===== config.mk =====
export PLATFORM = asap7
export DESIGN_NAME = mem_level_dbus
export DESIGN_NICKNAME = d
export VERILOG_FILES = /design/src/rtl/mem_level_dbus.sv
export SDC_FILE = /design/constraint.sdc
export NUM_CORES = 1
export LEC_CHECK = 0
export ABC_AREA = 0
export BUFFER_PORTS_ARGS = -buffer_cell BUFx2_ASAP7_75t_R
export CORE_MARGIN = 1.2
export CORE_UTILIZATION = 30
export CORNER = WC
export CTS_CLUSTER_DIAMETER = 5
export DETAILED_ROUTE_END_ITERATION = 8
export PLACE_DENSITY_LB_ADDON = 0.2
export SYNTH_ARGS = -nofsm -noshare
export SYNTH_HDL_FRONTEND = slang
export SYNTH_SLANG_ARGS = --single-unit

===== constraint.sdc =====
# times in ps, capacitances in fF
create_clock -name clk_i -period 1095 [get_ports clk_i]
set_input_delay 219 -clock clk_i [delete_from_list [all_inputs] [get_ports clk_i]]
set_output_delay 219 -clock clk_i [all_outputs]
set_load 0.5 [all_outputs]

===== src/rtl/mem_level_dbus.sv =====
// MEM pipeline stage driving a req/ready data bus with store lane steering and load extension.
// Optional MEM_ALIGN_EXC_EN: misaligned accesses skip the bus and raise align_exc_o.
`ifndef WIDTH_INSTR
`define WIDTH_INSTR 32
`endif

module mem_level_dbus #(
    parameter int unsigned WIDTH_T = 2,
    parameter int unsigned TIMEOUT = 0
) (
    input  logic                    clk_i,
    input  logic                    rst_i,
    input  logic                    stall_i,
    input  logic                    clr_i,
    input  logic [`WIDTH_INSTR-1:0] instr_mem_i,
    input  logic [31:0]             pc_mem_i,
    input  logic [31:0]             alu_out_mem_i,
    input  logic [31:0]             mem_write_data_mem_i,
    input  logic [4:0]              addr_rt_mem_i,
    input  logic [4:0]              reg_write_addr_mem_i,
    input  logic [31:0]             reg_write_data_mem_i,
    input  logic [WIDTH_T-1:0]      tnew_mem_i,
    input  logic [4:0]              regaddr_wb_i,
    input  logic [31:0]             regdata_wb_i,
    output logic                    dbus_req_o,
    output logic                    dbus_we_o,
    output logic [31:0]             dbus_addr_o,
    output logic [3:0]              dbus_be_o,
    output logic [31:0]             dbus_wdata_o,
    input  logic                    dbus_ready_i,
    input  logic [31:0]             dbus_rdata_i,
    output logic                    mem_stall_o,
    output logic [4:0]              regaddr_mem_o,
    output logic [31:0]             regdata_mem_o,
`ifdef MEM_ALIGN_EXC_EN
    output logic                    align_exc_o,
`endif
    output logic [`WIDTH_INSTR-1:0] instr_wb_o,
    output logic [31:0]             pc_wb_o,
    output logic [4:0]              reg_write_addr_wb_o,
    output logic [31:0]             reg_write_data_wb_o,
    output logic [WIDTH_T-1:0]      tnew_wb_o
);

    typedef enum logic [1:0] {StIdle, StReq, StWait, StDone} state_e;

    localparam logic [5:0] OpLb  = 6'b100000;
    localparam logic [5:0] OpLh  = 6'b100001;
    localparam logic [5:0] OpLw  = 6'b100011;
    localparam logic [5:0] OpLbu = 6'b100100;
    localparam logic [5:0] OpLhu = 6'b100101;
    localparam logic [5:0] OpSb  = 6'b101000;
    localparam logic [5:0] OpSh  = 6'b101001;
    localparam logic [5:0] OpSw  = 6'b101011;

    state_e      state_q, state_d;
    logic [31:0] cnt_q, cnt_d;
    logic [31:0] rdata_q, rdata_d;
    logic [31:0] addr_q;
    logic        we_q;
    logic [3:0]  be_q;
    logic [31:0] wdata_q;

    logic [5:0]  opcode;
    logic [1:0]  a;
    logic        is_load, is_store, is_mem, misalign, latch_req, load_wb;
    logic [31:0] st_data, st_wdata, load_val, wb_data;
    logic [3:0]  st_be;
    logic [7:0]  sel_byte;
    logic [15:0] sel_half;
    logic [4:0]  wb_addr;
    logic [WIDTH_T-1:0] tnew_d;

    assign opcode = instr_mem_i[31:26];
    assign a      = alu_out_mem_i[1:0];

    always_comb begin
        is_load  = 1'b0;
        is_store = 1'b0;
        misalign = 1'b0;
        case (opcode)
            OpLb, OpLbu: is_load = 1'b1;
            OpLh, OpLhu: begin is_load = 1'b1; misalign = a[0]; end
            OpLw:        begin is_load = 1'b1; misalign = (a != 2'b00); end
            OpSb:        is_store = 1'b1;
            OpSh:        begin is_store = 1'b1; misalign = a[0]; end
            OpSw:        begin is_store = 1'b1; misalign = (a != 2'b00); end
            default:     ;
        endcase
        is_mem = is_load | is_store;
    end

    // Store data may still be in flight in WB; bypass it here.
    assign st_data = (regaddr_wb_i == addr_rt_mem_i && regaddr_wb_i != 5'd0) ?
                     regdata_wb_i : mem_write_data_mem_i;

    always_comb begin
        st_be    = 4'b1111;
        st_wdata = st_data;
        case (opcode)
            OpSh: begin
                st_be    = a[1] ? 4'b1100 : 4'b0011;
                st_wdata = {2{st_data[15:0]}};
            end
            OpSb: begin
                st_be    = 4'b0001 << a;
                st_wdata = {4{st_data[7:0]}};
            end
            OpSw:    ;
            default: st_wdata = '0;
        endcase
    end

    always_comb begin
        state_d   = state_q;
        cnt_d     = cnt_q;
        rdata_d   = rdata_q;
        latch_req = 1'b0;
        unique case (state_q)
            StIdle: begin
                if (is_mem) begin
`ifdef MEM_ALIGN_EXC_EN
                    if (misalign) begin
                        state_d = StDone;
                        rdata_d = '0;
                    end else begin
                        state_d   = StReq;
                        latch_req = 1'b1;
                    end
`else
                    state_d   = StReq;
                    latch_req = 1'b1;
`endif
                end
            end
            StReq: begin
                cnt_d = '0;
                if (dbus_ready_i) begin
                    rdata_d = dbus_rdata_i;
                    state_d = StDone;
                end else begin
                    state_d = StWait;
                end
            end
            StWait: begin
                if (dbus_ready_i) begin
                    rdata_d = dbus_rdata_i;
                    state_d = StDone;
                end else if (TIMEOUT != 0 && cnt_q == 32'(TIMEOUT - 1)) begin
                    rdata_d = '0;
                    state_d = StDone;
                end else begin
                    cnt_d = cnt_q + 32'd1;
                end
            end
            StDone: begin
                if (!stall_i) state_d = StIdle;
            end
            default: state_d = StIdle;
        endcase
    end

    always_ff @(posedge clk_i or posedge rst_i) begin
        if (rst_i) begin
            state_q <= StIdle;
            cnt_q   <= '0;
            rdata_q <= '0;
            addr_q  <= '0;
            we_q    <= 1'b0;
            be_q    <= '0;
            wdata_q <= '0;
        end else begin
            state_q <= state_d;
            cnt_q   <= cnt_d;
            rdata_q <= rdata_d;
            if (latch_req) begin
                addr_q  <= {alu_out_mem_i[31:2], 2'b00};
                we_q    <= is_store;
                be_q    <= st_be;
                wdata_q <= st_wdata;
            end
        end
    end

`ifdef MEM_ALIGN_EXC_EN
    logic exc_q, exc_d;

    always_comb begin
        exc_d = exc_q;
        if (state_q == StIdle && is_mem) exc_d = misalign;
        else if (state_q == StDone && !stall_i) exc_d = 1'b0;
    end

    always_ff @(posedge clk_i or posedge rst_i) begin
        if (rst_i) exc_q <= 1'b0;
        else       exc_q <= exc_d;
    end

    assign align_exc_o = exc_q && (state_q == StDone);
    assign wb_addr     = exc_q ? 5'd0 : reg_write_addr_mem_i;
`else
    assign wb_addr = reg_write_addr_mem_i;
`endif

    assign dbus_req_o   = (state_q == StReq) || (state_q == StWait);
    assign dbus_we_o    = we_q;
    assign dbus_addr_o  = addr_q;
    assign dbus_be_o    = be_q;
    assign dbus_wdata_o = wdata_q;
    assign mem_stall_o  = is_mem && (state_q != StDone);

    assign regaddr_mem_o = (tnew_mem_i != '0) ? 5'd0 : reg_write_addr_mem_i;
    assign regdata_mem_o = reg_write_data_mem_i;

    always_comb begin
        case (a)
            2'd0:    sel_byte = rdata_q[7:0];
            2'd1:    sel_byte = rdata_q[15:8];
            2'd2:    sel_byte = rdata_q[23:16];
            default: sel_byte = rdata_q[31:24];
        endcase
        sel_half = a[1] ? rdata_q[31:16] : rdata_q[15:0];
        case (opcode)
            OpLb:    load_val = {{24{sel_byte[7]}}, sel_byte};
            OpLbu:   load_val = {24'b0, sel_byte};
            OpLh:    load_val = {{16{sel_half[15]}}, sel_half};
            OpLhu:   load_val = {16'b0, sel_half};
            default: load_val = rdata_q;
        endcase
        wb_data = is_load ? load_val : reg_write_data_mem_i;
    end

    assign tnew_d  = (tnew_mem_i >= WIDTH_T'(1)) ? tnew_mem_i - WIDTH_T'(1) : '0;
    assign load_wb = !stall_i && (is_mem ? (state_q == StDone) : 1'b1);

    always_ff @(posedge clk_i or posedge rst_i) begin
        if (rst_i) begin
            instr_wb_o          <= '0;
            pc_wb_o             <= '0;
            reg_write_addr_wb_o <= '0;
            reg_write_data_wb_o <= '0;
            tnew_wb_o           <= '0;
        end else if (clr_i) begin
            instr_wb_o          <= '0;
            pc_wb_o             <= '0;
            reg_write_addr_wb_o <= '0;
            reg_write_data_wb_o <= '0;
            tnew_wb_o           <= '0;
        end else if (load_wb) begin
            instr_wb_o          <= instr_mem_i;
            pc_wb_o             <= pc_mem_i;
            reg_write_addr_wb_o <= wb_addr;
            reg_write_data_wb_o <= wb_data;
            tnew_wb_o           <= tnew_d;
        end
    end

endmodule


==> impl_metrics.json <==
{
  "layout_setup_ws_ps": 367,
  "worstReg2RegEnd": "reg_write_data_wb_o[29]$_DFFE_PP0P_",
  "rsz0062_at_grt": "no",
  "min_period_ps": 728,
  "multi_input_area_sq_um": 57.5,
  "yosysTopAreaCell": "DFFASRHQNx1",
  "syn_area_sq_um": 152,
  "skew_ps": 11.7,
  "grt_first_pass_wirelength_microns": 6880,
  "clock_sinks": 204,
  "pin_count": 457,
  "route.detailed.drc": 0,
  "wl_m2_microns": 1730,
  "nFillCells": 2497,
  "ys_seq_area_share_pct": 50.7,
  "overflow": 0,
  "postSynthCellCount": 1057,
  "hold_depth": 1,
  "rr_startpoint": "state_q[1]$_DFFE_PP0P_",
  "cts_resized": 0,
  "ys_ff_latch": 204,
  "dieArea_sq_um": 622,
  "arrival_ps": 814,
  "worstSetupPathType": "primary input to flop",
  "place.gp.congestion": 0.574,
  "required_ps": 1181,
  "async_flop_share_pct": 100,
  "synth_xor_area_share_pct": 0.526,
  "portBuffers": 454,
  "vias": 12600,
  "syn2layout_area_growth_pct": 35.7,
  "antenna_cells": 0,
  "dr_wl_m4_microns": 593,
  "grt_max_degree": 77,
  "reg2reg_depth": 5,
  "synth_ff_type": "DFFASRHQNx1",
  "hold_violations": 0,
  "core_sq_um": 497,
  "reg2reg_slack_ps": 519,
  "synth-simple-area-share_pct": 10.3,
  "cap_violations": 0,
  "timing.fmax_mhz": 1370,
  "setup_violations": 0,
  "die_w_microns": 24.9,
  "synth.top_cell.area_share_pct": 50.7,
  "finalNetCount": 1899,
  "dp_hpwl_microns": 3600,
  "yosys-top-cells-area": "DFFASRHQNx1 (51%), AO22x1 (7.6%), OA21x2 (6.0%), INVx1 (5.7%), AO21x1 (4.9%)",
  "postCtsHoldBufs": 0,
  "cts_setup_buffers": 0,
  "postSynthAreaPerCell_sq_um": 0.144,
  "grt_usage_pct": 8.92,
  "yosysWarningCount": 1,
  "numCtsBuffers": 37,
  "power.density_nw_per_um2": 3630,
  "seq_area_sq_um": 77.3,
  "cp-start-kind": "primary input",
  "routed-wl-m3_microns": 2050,
  "slew_viol_final": 0,
  "vias_per_cell": 6.86,
  "cts_tree": "built",
  "first_pass_iters": 4,
  "synth_cell_types": 35,
  "cts_buffer_depth": 3,
  "rows": 82,
  "ant_nets": 0,
  "setup_tns_ps": 0,
  "vdd_ir_drop_max_mv": 1.14,
  "post-route-util_pct": 41.6,
  "insertion_delay_ps": 129,
  "root_buffer": "BUFx8",
  "drt-initial-drc-count": 315,
  "start_util_pct": 30.6,
  "grt_pass1_vias": 11600,
  "min_period_over_period_pct": 66.5,
  "layout-drive-gt1-share_pct": 45.1,
  "cpMaxStageDelayCell": "NAND2x1",
  "clk_pin_slew_ps": 13,
  "critPathMaxStageDelay_ps": 172,
  "min_delay_worst_endpoint": "dbus_be_o[3]$_DFFE_PP0P_",
  "htree_levels": 2,
  "pre_cts_slack_ps": 260,
  "p_leak_nw": 2100,
  "min_from": "dbus_be_o[3]$_DFFE_PP0P_",
  "worstMarginPinSlew_ps": 275,
  "wl_per_cell_microns": 2.59,
  "crit_chain": "BUFx2 > OR4x1 > AO21x1 > NAND2x1 > BUFx2 > AO21x1 > AO221x1 > OA22x2",
  "synthAdderAreaFrac_pct": 0,
  "status": "finished clean",
  "end_kind": "flop",
  "p_total_uw": 751,
  "die_h_microns": 24.9,
  "synth_comb_area_leader": "compound AO/OA/AOI/OAI gates",
  "drt-total-wl_microns": 4770,
  "synth_compound_gate_area_share_pct": 26.8,
  "slew_headroom_pct": 14.0,
  "worst-path-max-fanout": 26,
  "hp-class": "flop to flop"
}
[layout make-up]
type / instances / share of cell area (%)
timing repair buffer: 465 / 16.5
tap: 164 / 2.31
inverter: 201 / 4.33
tie: 206 / 4.36
sequential: 204 / 37.4
clock inverter: 16 / 1.11
clock buffer: 47 / 6.24
multi-input combinational: 538 / 27.8
[placed cells by master, fill, tap and decap left out, types with 8 or more instances in the layout]
master and n:
OR2x2 41, BUFx8 9, OA21x2 89, TIEHIx1 204, DFFASRHQNx1 204, AO221x1 19, AO21x1 85, AND3x1 36
AO22x1 88, AO222x2 8, AO32x1 13, BUFx16f 34, OA22x2 20, INVx1 198, NAND2x1 27, AO22x2 10
BUFx2 464, AND2x2 41, OA211x2 10, NOR2x1 15
[per-stage QoR]
step,area [sq um],hold slack (ps),cells
detailed placement,192,82.9,1778
floorplan,161,79.1,1261
finish,207,82.2,1841
global route,207,86.4,1841
global placement,192,82.1,1778
CTS,207,83.0,1841
[sequential cells by signal, summed over array words and instances (netlist names)]
signal / count
dbus_wdata_o: 32
instr_wb_o: 32
dbus_be_o: 4
state_q: 2
reg_write_addr_wb_o: 5
reg_write_data_wb_o: 32
rdata_q: 32
pc_wb_o: 32
dbus_we_o: 1
dbus_addr_o: 30
tnew_wb_o: 2
[how the worst max path moves through the flow]
| stage | startpoint | to | slack [ps] | cells after the start |
|---|---|---|---|---|
| final | regaddr_wb_i[3] | dbus_wdata_o[27]$_DFFE_PP0P_ | 367 | 8 |
| after global routing | regaddr_wb_i[3] | dbus_wdata_o[27]$_DFFE_PP0P_ | 363 | 8 |
| after CTS | instr_mem_i[27] | mem_stall_o | 379 | 5 |
| after detailed placement | regaddr_wb_i[3] | dbus_wdata_o[27]$_DFFE_PP0P_ | 260 | 8 |
| after global placement | regaddr_wb_i[3] | dbus_wdata_o[29]$_DFFE_PP0P_ | 272 | 8 |
| after floorplan | rst_i | dbus_addr_o[10]$_DFFE_PP0P_ | 397 | 1 |
[cell families after synthesis]
| family | Yosys count |
|---|---|
| simple gates | 177 |
| compound gates | 356 |
| buf+inv | 313 |
| xor+xnor | 5 |
| flops | 204 |
| other cells | 2 |
[worst max-delay path, delay by kind of cell]
family	cells	cell delay (ps)
AOI/OAI and AO/OA	4	234
buffers and inverters	2	118
and+or+nand+nor	2	231
[cells in the mapped netlist, drive strengths merged (13+ instances only)]
cell	n
AND2	42
AND3	36
AO21	86
AO22	98
AO221	19
AO32	13
BUF	112
DFFASRHQN	204
INV	201
NAND2	27
NOR2	15
OA21	89
OA22	20
OR2	41
[metal layers]
layer / track usage (%) / vias up
M5: 4.24 / 4
M6: 0 / 2
M2: 19.8 / 6886
M7: 0 / -
M4: 4.02 / 301
M1: - / 4497
M3: 16.3 / 937
[power breakdown]
group / total (mW) / internal, mW / switching (mW)
clock: 0.296 / 0.199 / 0.0965
combinational: 0.225 / 0.123 / 0.0999
sequential: 0.230 / 0.210 / 0.0201
total: 0.751 / 0.532 / 0.217
Power figures use the tool's default switching activity.
